$ cat src/rtl/spi_slave_regfile.sv
// SPI slave with an internal register file: serial cmd/addr/data frames,
// single or auto-increment burst writes and reads, sticky error flag.
//
// state    | meaning
// ---------+-----------------------------------------------------------
// S_IDLE   | no frame; first cmd bit is captured when cs falls
// S_CMD    | shifting in the command field
// S_ADDR   | shifting in the address field
// S_WDATA  | shifting in write words, committing each full word
// S_RDATA  | shifting read words out on dout, reloading seamlessly
// S_IGNORE | unknown command; wait for cs to rise
module spi_slave_regfile #(
  parameter int CMD_W  = 8,
  parameter int ADDR_W = 24,
  parameter int DATA_W = 32,
  parameter int DEPTH  = 16,
  parameter logic [CMD_W-1:0] CMD_WR = 'h55,
  parameter logic [CMD_W-1:0] CMD_RD = 'h56
) (
  input  logic              sclk_m,
  input  logic              reset,
  input  logic              cs,
  input  logic              din,
  output logic              dout,
  output logic              busy,
  output logic              wr_pulse,
  output logic [ADDR_W-1:0] wr_addr,
  output logic [DATA_W-1:0] wr_data,
  output logic              frame_done,
  output logic              err
);

  localparam int CNT_MAX = (CMD_W > ADDR_W) ? ((CMD_W > DATA_W) ? CMD_W : DATA_W)
                                            : ((ADDR_W > DATA_W) ? ADDR_W : DATA_W);
  localparam int CNT_W = (CNT_MAX > 1) ? $clog2(CNT_MAX) : 1;
  localparam int IDX_W = (DEPTH > 1) ? $clog2(DEPTH) : 1;
  localparam logic [ADDR_W:0] DEPTH_L = (ADDR_W+1)'(DEPTH);

  typedef enum logic [2:0] {
    S_IDLE, S_CMD, S_ADDR, S_WDATA, S_RDATA, S_IGNORE
  } state_t;

  state_t              state_q, state_d;
  logic [CNT_W-1:0]    cnt_q, cnt_d;
  logic [CMD_W-2:0]    cmd_sr_q, cmd_sr_d;
  logic [ADDR_W-2:0]   addr_sr_q, addr_sr_d;
  logic [DATA_W-2:0]   wd_sr_q, wd_sr_d;
  logic [DATA_W-1:0]   rd_sr_q, rd_sr_d;
  logic [ADDR_W-1:0]   addr_ptr_q, addr_ptr_d;
  logic                is_rd_q, is_rd_d;
  logic                err_q, err_d;
  logic                wr_pulse_q, wr_pulse_d;
  logic [ADDR_W-1:0]   wr_addr_q, wr_addr_d;
  logic [DATA_W-1:0]   wr_data_q, wr_data_d;
  logic                frame_done_q, frame_done_d;
  logic [DATA_W-1:0]   mem_q [DEPTH];
  logic [DATA_W-1:0]   mem_d [DEPTH];

  // The shift registers hold one bit less than their field: the final bit
  // is taken straight from din on the edge that completes the field.
  logic [CMD_W-1:0]    cmd_full;
  logic [ADDR_W-1:0]   addr_full;
  logic [DATA_W-1:0]   word_full;
  logic [ADDR_W-1:0]   addr_next;
  logic [ADDR_W-1:0]   rd_addr;
  logic                rd_ok;
  logic                wr_ok;
  logic [DATA_W-1:0]   rd_word;

  assign cmd_full  = {cmd_sr_q, din};
  assign addr_full = {addr_sr_q, din};
  assign word_full = {wd_sr_q, din};
  assign addr_next = addr_ptr_q + ADDR_W'(1);

  // First read word comes from the address still arriving on din.
  assign rd_addr = (state_q == S_ADDR) ? addr_full : addr_next;
  assign rd_ok   = ({1'b0, rd_addr} < DEPTH_L);
  assign wr_ok   = ({1'b0, addr_ptr_q} < DEPTH_L);
  assign rd_word = rd_ok ? mem_q[rd_addr[IDX_W-1:0]] : '0;

  always_comb begin
    state_d      = state_q;
    cnt_d        = cnt_q;
    cmd_sr_d     = cmd_sr_q;
    addr_sr_d    = addr_sr_q;
    wd_sr_d      = wd_sr_q;
    rd_sr_d      = rd_sr_q;
    addr_ptr_d   = addr_ptr_q;
    is_rd_d      = is_rd_q;
    err_d        = err_q;
    wr_pulse_d   = 1'b0;
    wr_addr_d    = wr_addr_q;
    wr_data_d    = wr_data_q;
    frame_done_d = 1'b0;
    mem_d        = mem_q;

    if (state_q != S_IDLE && cs) begin
      state_d      = S_IDLE;
      cnt_d        = '0;
      frame_done_d = 1'b1;
    end else begin
      case (state_q)
        S_IDLE: begin
          if (!cs) begin
            state_d  = S_CMD;
            cnt_d    = CNT_W'(1);
            cmd_sr_d = cmd_full[CMD_W-2:0];
            err_d    = 1'b0;
          end
        end
        S_CMD: begin
          cmd_sr_d = cmd_full[CMD_W-2:0];
          cnt_d    = cnt_q + CNT_W'(1);
          if (cnt_q == CNT_W'(CMD_W-1)) begin
            cnt_d = '0;
            if (cmd_full == CMD_WR) begin
              state_d = S_ADDR;
              is_rd_d = 1'b0;
            end else if (cmd_full == CMD_RD) begin
              state_d = S_ADDR;
              is_rd_d = 1'b1;
            end else begin
              state_d = S_IGNORE;
              err_d   = 1'b1;
            end
          end
        end
        S_ADDR: begin
          addr_sr_d = addr_full[ADDR_W-2:0];
          cnt_d     = cnt_q + CNT_W'(1);
          if (cnt_q == CNT_W'(ADDR_W-1)) begin
            cnt_d      = '0;
            addr_ptr_d = addr_full;
            if (is_rd_q) begin
              state_d = S_RDATA;
              rd_sr_d = rd_word;
              if (!rd_ok) err_d = 1'b1;
            end else begin
              state_d = S_WDATA;
            end
          end
        end
        S_WDATA: begin
          wd_sr_d = word_full[DATA_W-2:0];
          cnt_d   = cnt_q + CNT_W'(1);
          if (cnt_q == CNT_W'(DATA_W-1)) begin
            cnt_d      = '0;
            addr_ptr_d = addr_next;
            if (wr_ok) begin
              mem_d[addr_ptr_q[IDX_W-1:0]] = word_full;
              wr_pulse_d = 1'b1;
              wr_addr_d  = addr_ptr_q;
              wr_data_d  = word_full;
            end else begin
              err_d = 1'b1;
            end
          end
        end
        S_RDATA: begin
          rd_sr_d = {rd_sr_q[DATA_W-2:0], 1'b0};
          cnt_d   = cnt_q + CNT_W'(1);
          if (cnt_q == CNT_W'(DATA_W-1)) begin
            cnt_d      = '0;
            addr_ptr_d = addr_next;
            rd_sr_d    = rd_word;
            if (!rd_ok) err_d = 1'b1;
          end
        end
        S_IGNORE: begin
        end
        default: begin
          state_d = S_IDLE;
        end
      endcase
    end
  end

  always_ff @(posedge sclk_m) begin
    if (reset) begin
      state_q      <= S_IDLE;
      cnt_q        <= '0;
      cmd_sr_q     <= '0;
      addr_sr_q    <= '0;
      wd_sr_q      <= '0;
      rd_sr_q      <= '0;
      addr_ptr_q   <= '0;
      is_rd_q      <= 1'b0;
      err_q        <= 1'b0;
      wr_pulse_q   <= 1'b0;
      wr_addr_q    <= '0;
      wr_data_q    <= '0;
      frame_done_q <= 1'b0;
      mem_q        <= '{default: '0};
    end else begin
      state_q      <= state_d;
      cnt_q        <= cnt_d;
      cmd_sr_q     <= cmd_sr_d;
      addr_sr_q    <= addr_sr_d;
      wd_sr_q      <= wd_sr_d;
      rd_sr_q      <= rd_sr_d;
      addr_ptr_q   <= addr_ptr_d;
      is_rd_q      <= is_rd_d;
      err_q        <= err_d;
      wr_pulse_q   <= wr_pulse_d;
      wr_addr_q    <= wr_addr_d;
      wr_data_q    <= wr_data_d;
      frame_done_q <= frame_done_d;
      mem_q        <= mem_d;
    end
  end

  assign dout       = (state_q == S_RDATA) & rd_sr_q[DATA_W-1];
  assign busy       = (state_q != S_IDLE);
  assign wr_pulse   = wr_pulse_q;
  assign wr_addr    = wr_addr_q;
  assign wr_data    = wr_data_q;
  assign frame_done = frame_done_q;
  assign err        = err_q;

endmodule
$ cat config.mk
export PLATFORM = asap7
export DESIGN_NAME = spi_slave_regfile
export DESIGN_NICKNAME = d
export VERILOG_FILES = /design/src/rtl/spi_slave_regfile.sv
export SDC_FILE = /design/constraint.sdc
export NUM_CORES = 2
export LEC_CHECK = 0
export BUFFER_PORTS_ARGS = -buffer_cell BUFx4_ASAP7_75t_R
export CORE_UTILIZATION = 25
export CORNER = TC
export DETAILED_ROUTE_END_ITERATION = 10
export GPL_TIMING_DRIVEN = 0
export PLACE_DENSITY = 0.43
export REMOVE_ABC_BUFFERS = 1
export SYNTH_ARGS = -nofsm -noshare
export SYNTH_HDL_FRONTEND = slang
export SYNTH_SLANG_ARGS = --single-unit
$ cat constraint.sdc
# times in ps, capacitances in fF
create_clock -name sclk_m -period 460 [get_ports sclk_m]
set_clock_uncertainty 20 [all_clocks]
set_input_delay 23 -clock sclk_m [delete_from_list [all_inputs] [get_ports sclk_m]]
set_output_delay 23 -clock sclk_m [all_outputs]
set_load 0.5 [all_outputs]
Word level (Yosys, flattened, before mapping)
Cells that the tools add are included.
- logic and storage cells: 131
- flip-flop bits (word level): 697
- output and inout port bits: 61
- order comparisons: 5
- add/subtract/negate cells: 2
- multiplexer cells: 44
- equal/unequal tests: 20
- reduce and logical (&&, ||, !) cells: 24
- bitwise gates (word level): 7
- operators with widths (cell ; number):
    $bwmux W512 ; 1
    $mux W32 ; 7
    $bmux W32 S4 ; 1
    $demux W32 S4 ; 1
    $mux W24 ; 3
    $pmux W32 S2 ; 1
    $lt A24 B5 Y1 const B ; 2
    $pmux W24 S2 ; 1
    $add A24 B1 Y24 const B ; 1
    $mux W5 ; 4
    $pmux W5 S4 ; 1
    $reduce_and A4 Y1 ; 5
    $mux W3 ; 6
    $eq A8 B7 Y1 const B ; 2
    $ne A2 B2 Y1 const B ; 8
    $mux W1 ; 14
    $pmux W7 S2 ; 1
    $pmux W3 S4 ; 1
    $reduce_and A11 Y1 ; 1
    $eq A5 B5 Y1 const B ; 2
    $ge A5 B5 Y1 const B ; 2
    $not A4 Y5 ; 2
    $reduce_bool A2 Y1 ; 4
    $mux W7 ; 1
    20 further kinds ; 30

Longest topological paths before layout
- depth after elaboration: 10
- mapped depth: 13
- depth with buffers taken out: 8

Least setup slack after synthesis
Ideal clock, no wire load.
- kind: register -> register
- start point: register addr_ptr_q[3]
- end point: register rd_sr_q[0]
- data arrival time: 385.2 ps
- cell stages (with the launch flop): 13
- slack: 33.3 ps
- required time: 418.5 ps
- period minus slack after synthesis: 426.7 ps
- buffers on the path: 4
- path through: DFFHQNx1 > BUFx6f > OR4x1 > BUFx6f > NOR3x1 > BUFx6f > AND5x1 > OA31x2 > AND4x1 > NAND3x2 > BUFx6f > OR5x1 > AOI21x1
- cells in the longest elaborated chain, start to end: 10
- RTL lines (element ; line ; text):
    start, declared ; 49 ; logic [ADDR_W-1:0] addr_ptr_q, addr_ptr_d;
    start signal, assigned ; 201 ; addr_ptr_q <= addr_ptr_d;
    $add A24 B1 Y24 * ; 73 ; assign addr_next = addr_ptr_q + ADDR_W'(1);
    $mux W24 * ; 76 ; assign rd_addr = (state_q == S_ADDR) ? addr_full : addr_next;
    parallel branches: the longest is 4 deep, another holds $lt A24 B5 Y1 ; n/a ;
    $mux W32 * ; 79 ; assign rd_word = rd_ok ? mem_q[rd_addr[IDX_W-1:0]] : '0;
    $mux W32 ; 134 ; if (is_rd_q) begin
    $mux W32 ; 131 ; if (cnt_q == CNT_W'(ADDR_W-1)) begin
    $pmux W32 S2 * ; 102 ; case (state_q)
    end signal, assigned ; 200 ; rd_sr_q <= rd_sr_d;
    end, declared ; 48 ; logic [DATA_W-1:0] rd_sr_q, rd_sr_d;
Mark *: on every way between the ends. The select of a mux whose other input is x is not followed.
A chain may end at the register's enable or synchronous reset.

Worst setup path after layout
- start point: register addr_ptr_q[0]
- end point: register rd_sr_q[15]
Same word-level chain as after synthesis.

==> impl_metrics.env <==
export IMPL_status="finished, violations left"
export IMPL_violations="negative setup slack"
export IMPL_final_common_cell="OA211x2"
export IMPL_routed_wl_um=16800
export IMPL_yosys_area_top_type="DFFHQNx1"
export IMPL_yosys_area_top_type_share=0.392
export IMPL_num_rows=168
export IMPL_finalSetupViolations=61
export IMPL_dr_pass1_iters=5
export IMPL_reg2reg_slack_ps=-37
export IMPL_power_leakage_nw=661
export IMPL_max_clock_freq_mhz=2010
export IMPL_grt_pass1_vias=32600
export IMPL_synthTopCellsByArea="DFFHQNx1 (39%), OA211x2 (16%), NAND2x1 (11%)"
export IMPL_p_per_area_mw_per_mm2=13500
export IMPL_hold_ws_ps=20.1
export IMPL_start_util=0.251
export IMPL_rsz0062_at_grt="yes"
export IMPL_min_path_cells=5
export IMPL_clkLatencyLatePin_ps=91
export IMPL_hp_class="primary input to register"
export IMPL_cp_end_kind="register"
export IMPL_worst_slew_pin_slew_ps=278
export IMPL_vias_per_cell=8.77
export IMPL_fp_dieW_um=47.5
export IMPL_drc=0
export IMPL_die_y_um=47.5
export IMPL_fin_setup_tns_ps=-1124
export IMPL_num_nets_final=4062
export IMPL_fin_area_um2=596
export IMPL_ys_seq_area_frac=0.392
export IMPL_cts_root_buffer="BUFx16f"
export IMPL_grt_pass1_wl_um=22700
export IMPL_hpwl_um=9290
export IMPL_period_share=1.08
export IMPL_cts_tree="done"
export IMPL_cts_buffer_depth=3
export IMPL_fin_ws_ps=-36.8
export IMPL_fp_dieArea_mm2=0.00226
export IMPL_required_ps=505
export IMPL_avgSynthCellArea_um2=0.130
export IMPL_clk_transition_reported_paths_ps=16
export IMPL_crit_arrival_ps=542
export IMPL_syn_inst=3986
export IMPL_ir_worst_vdd_mv=6.76
export IMPL_dpl_instance_area_um2=535
export IMPL_port_buffers=64
export IMPL_h_tree_depth=2
export IMPL_antennaDiodeCount=0
export IMPL_via_count=39600
export IMPL_yosys_register_bits=697
export IMPL_io_pins=65
export IMPL_antenna_left=0
export IMPL_grt_overflow=0
export IMPL_fin_crit_ps=497
export IMPL_cap_violations=0
export IMPL_cts_buffers=44
export IMPL_gp_congestion=0.522
export IMPL_slew_headroom=0.133
export IMPL_slew_violations=0
export IMPL_rr_worst_depth=12
export IMPL_synth_area_um2=518
export IMPL_path_class="register to register"
export IMPL_critPathLaunchType="register"
export IMPL_syn2layout_area_growth_pct=15.2
export IMPL_ys_types=34
export IMPL_path_max_fanout=8
export IMPL_cts_sink_count=697
export IMPL_power_mw=8.04
export IMPL_hold_violations=0
export IMPL_grt_max_degree=84
export IMPL_drive_above_1_share=0.396
export IMPL_grt_usage=0.0828
export IMPL_mostFrequentLayoutCells="OA211x2 (706), DFFHQNx1 (685), NAND2x1 (637)"
export IMPL_first_iter_violations=1133
export IMPL_core_area_mm2=0.00206
export IMPL_yosys_warnings=1
export IMPL_wl_per_cell_um=3.72
## state kept, by name (all words and copies together), names as in the netlist, 7 cells and up
name and flops:
addr_ptr_q 24, addr_sr_q 23, cmd_sr_q 7, mem_q 512, rd_sr_q 32, wd_sr_q 31
wr_addr 24, wr_data 32
## through the flow
| stage | setup WS (ps) | util | std cells |
|---|---|---|---|
| 6_report | -36.8 | 0.289 | 4512 |
| 2_1_floorplan | -1212 | - | 3523 |
| 3_5_place_dp | -345 | 0.259 | 4164 |
| 5_1_grt | -44.7 | 0.289 | 4512 |
| 4_1_cts | -48.4 | 0.285 | 4441 |
| 3_3_place_gp | -2386 | 0.243 | 4008 |
## routing by layer
metal | GRT usage | wire length, um
M2 | 0.205 | 7020
M3 | 0.171 | 8220
M4 | 0.0124 | 1220
M5 | 0.0117 | 335
M6 | 0 | 0
M7 | 0 | 0
## synthesized netlist by cell type, drive strengths merged
cell    count
OA211     706
DFFHQN    697
NAND2     640
BUF       463
INV       446
AND3      297
AO221     143
OA21      129
OA31       98
OR3        88
AO21       86
AOI221     30
AND2       22
OR4        20
AND4       18
AOI211     16
AND5       14
NOR2       12
XNOR2      11
AOI21      10
OAI21      10
OR2        10
OR5         7
NAND3       4
NOR3        4
AO32        2
XOR2        2
AO211       1
## path summary, 6_finish.rpt
| path | start | to |
|---|---|---|
| hold reg to reg | wr_addr[22]$_SDFFE_PP0P_ | wr_addr[22]$_SDFFE_PP0P_ |
| hold / removal | reset | rd_sr_q[0]$_SDFFE_PP0P_ |
| setup / recovery | addr_ptr_q[0]$_SDFFE_PP0P_ | rd_sr_q[15]$_SDFFE_PP0P_ |
| setup reg to reg | addr_ptr_q[0]$_SDFFE_PP0P_ | rd_sr_q[15]$_SDFFE_PP0P_ |
## worst max-delay path, cell delays in order, from the launching register on
cell      delay (ps)
DFFHQNx2          68
BUFx6f            26
BUFx6f            18
OR4x2             54
BUFx6f            29
OR4x1             38
OR2x2             26
XNOR2x2           29
OA211x2           35
NAND3x2           22
BUFx6f            30
OR3x1             40
AOI221x1          18
## cell families (layout without fill, tap and decap cells)
family	count (synthesis)	count (layout)	synth area share
compound gates	1231	1232	0.303
xor+xnor	13	13	0.00403
buf+inv	909	990	0.105
flops	697	697	0.392
simple gates	1136	1159	0.196
## final cells by class
cell class | count | area (um2)
fill | 8839 | 1470
timing repair buffer | 465 | 68.9
sequential | 697 | 203
multi-input combinational | 2404 | 268
clock inverter | 11 | 1.81
clock buffer | 68 | 22.6
inverter | 446 | 19.7
tap | 421 | 12.3
## report_power, final
part	switching (mW)	internal, mW
Clock	0.718	1.10
Combinational	2.03	2.18
Sequential	0.101	1.92
Total	2.85	5.20
## repair_timing
action | 4_1_cts | 5_1_grt
hold endpoints to repair | 85 | 0
cloned | 34 | 15
hold buffers | 12 | 0
gates resized for setup | 204 | 30
pin swaps | 91 | 74
setup endpoints to repair | 627 | 407
setup buffers | 156 | 63
(Power assumes the default switching activity.)
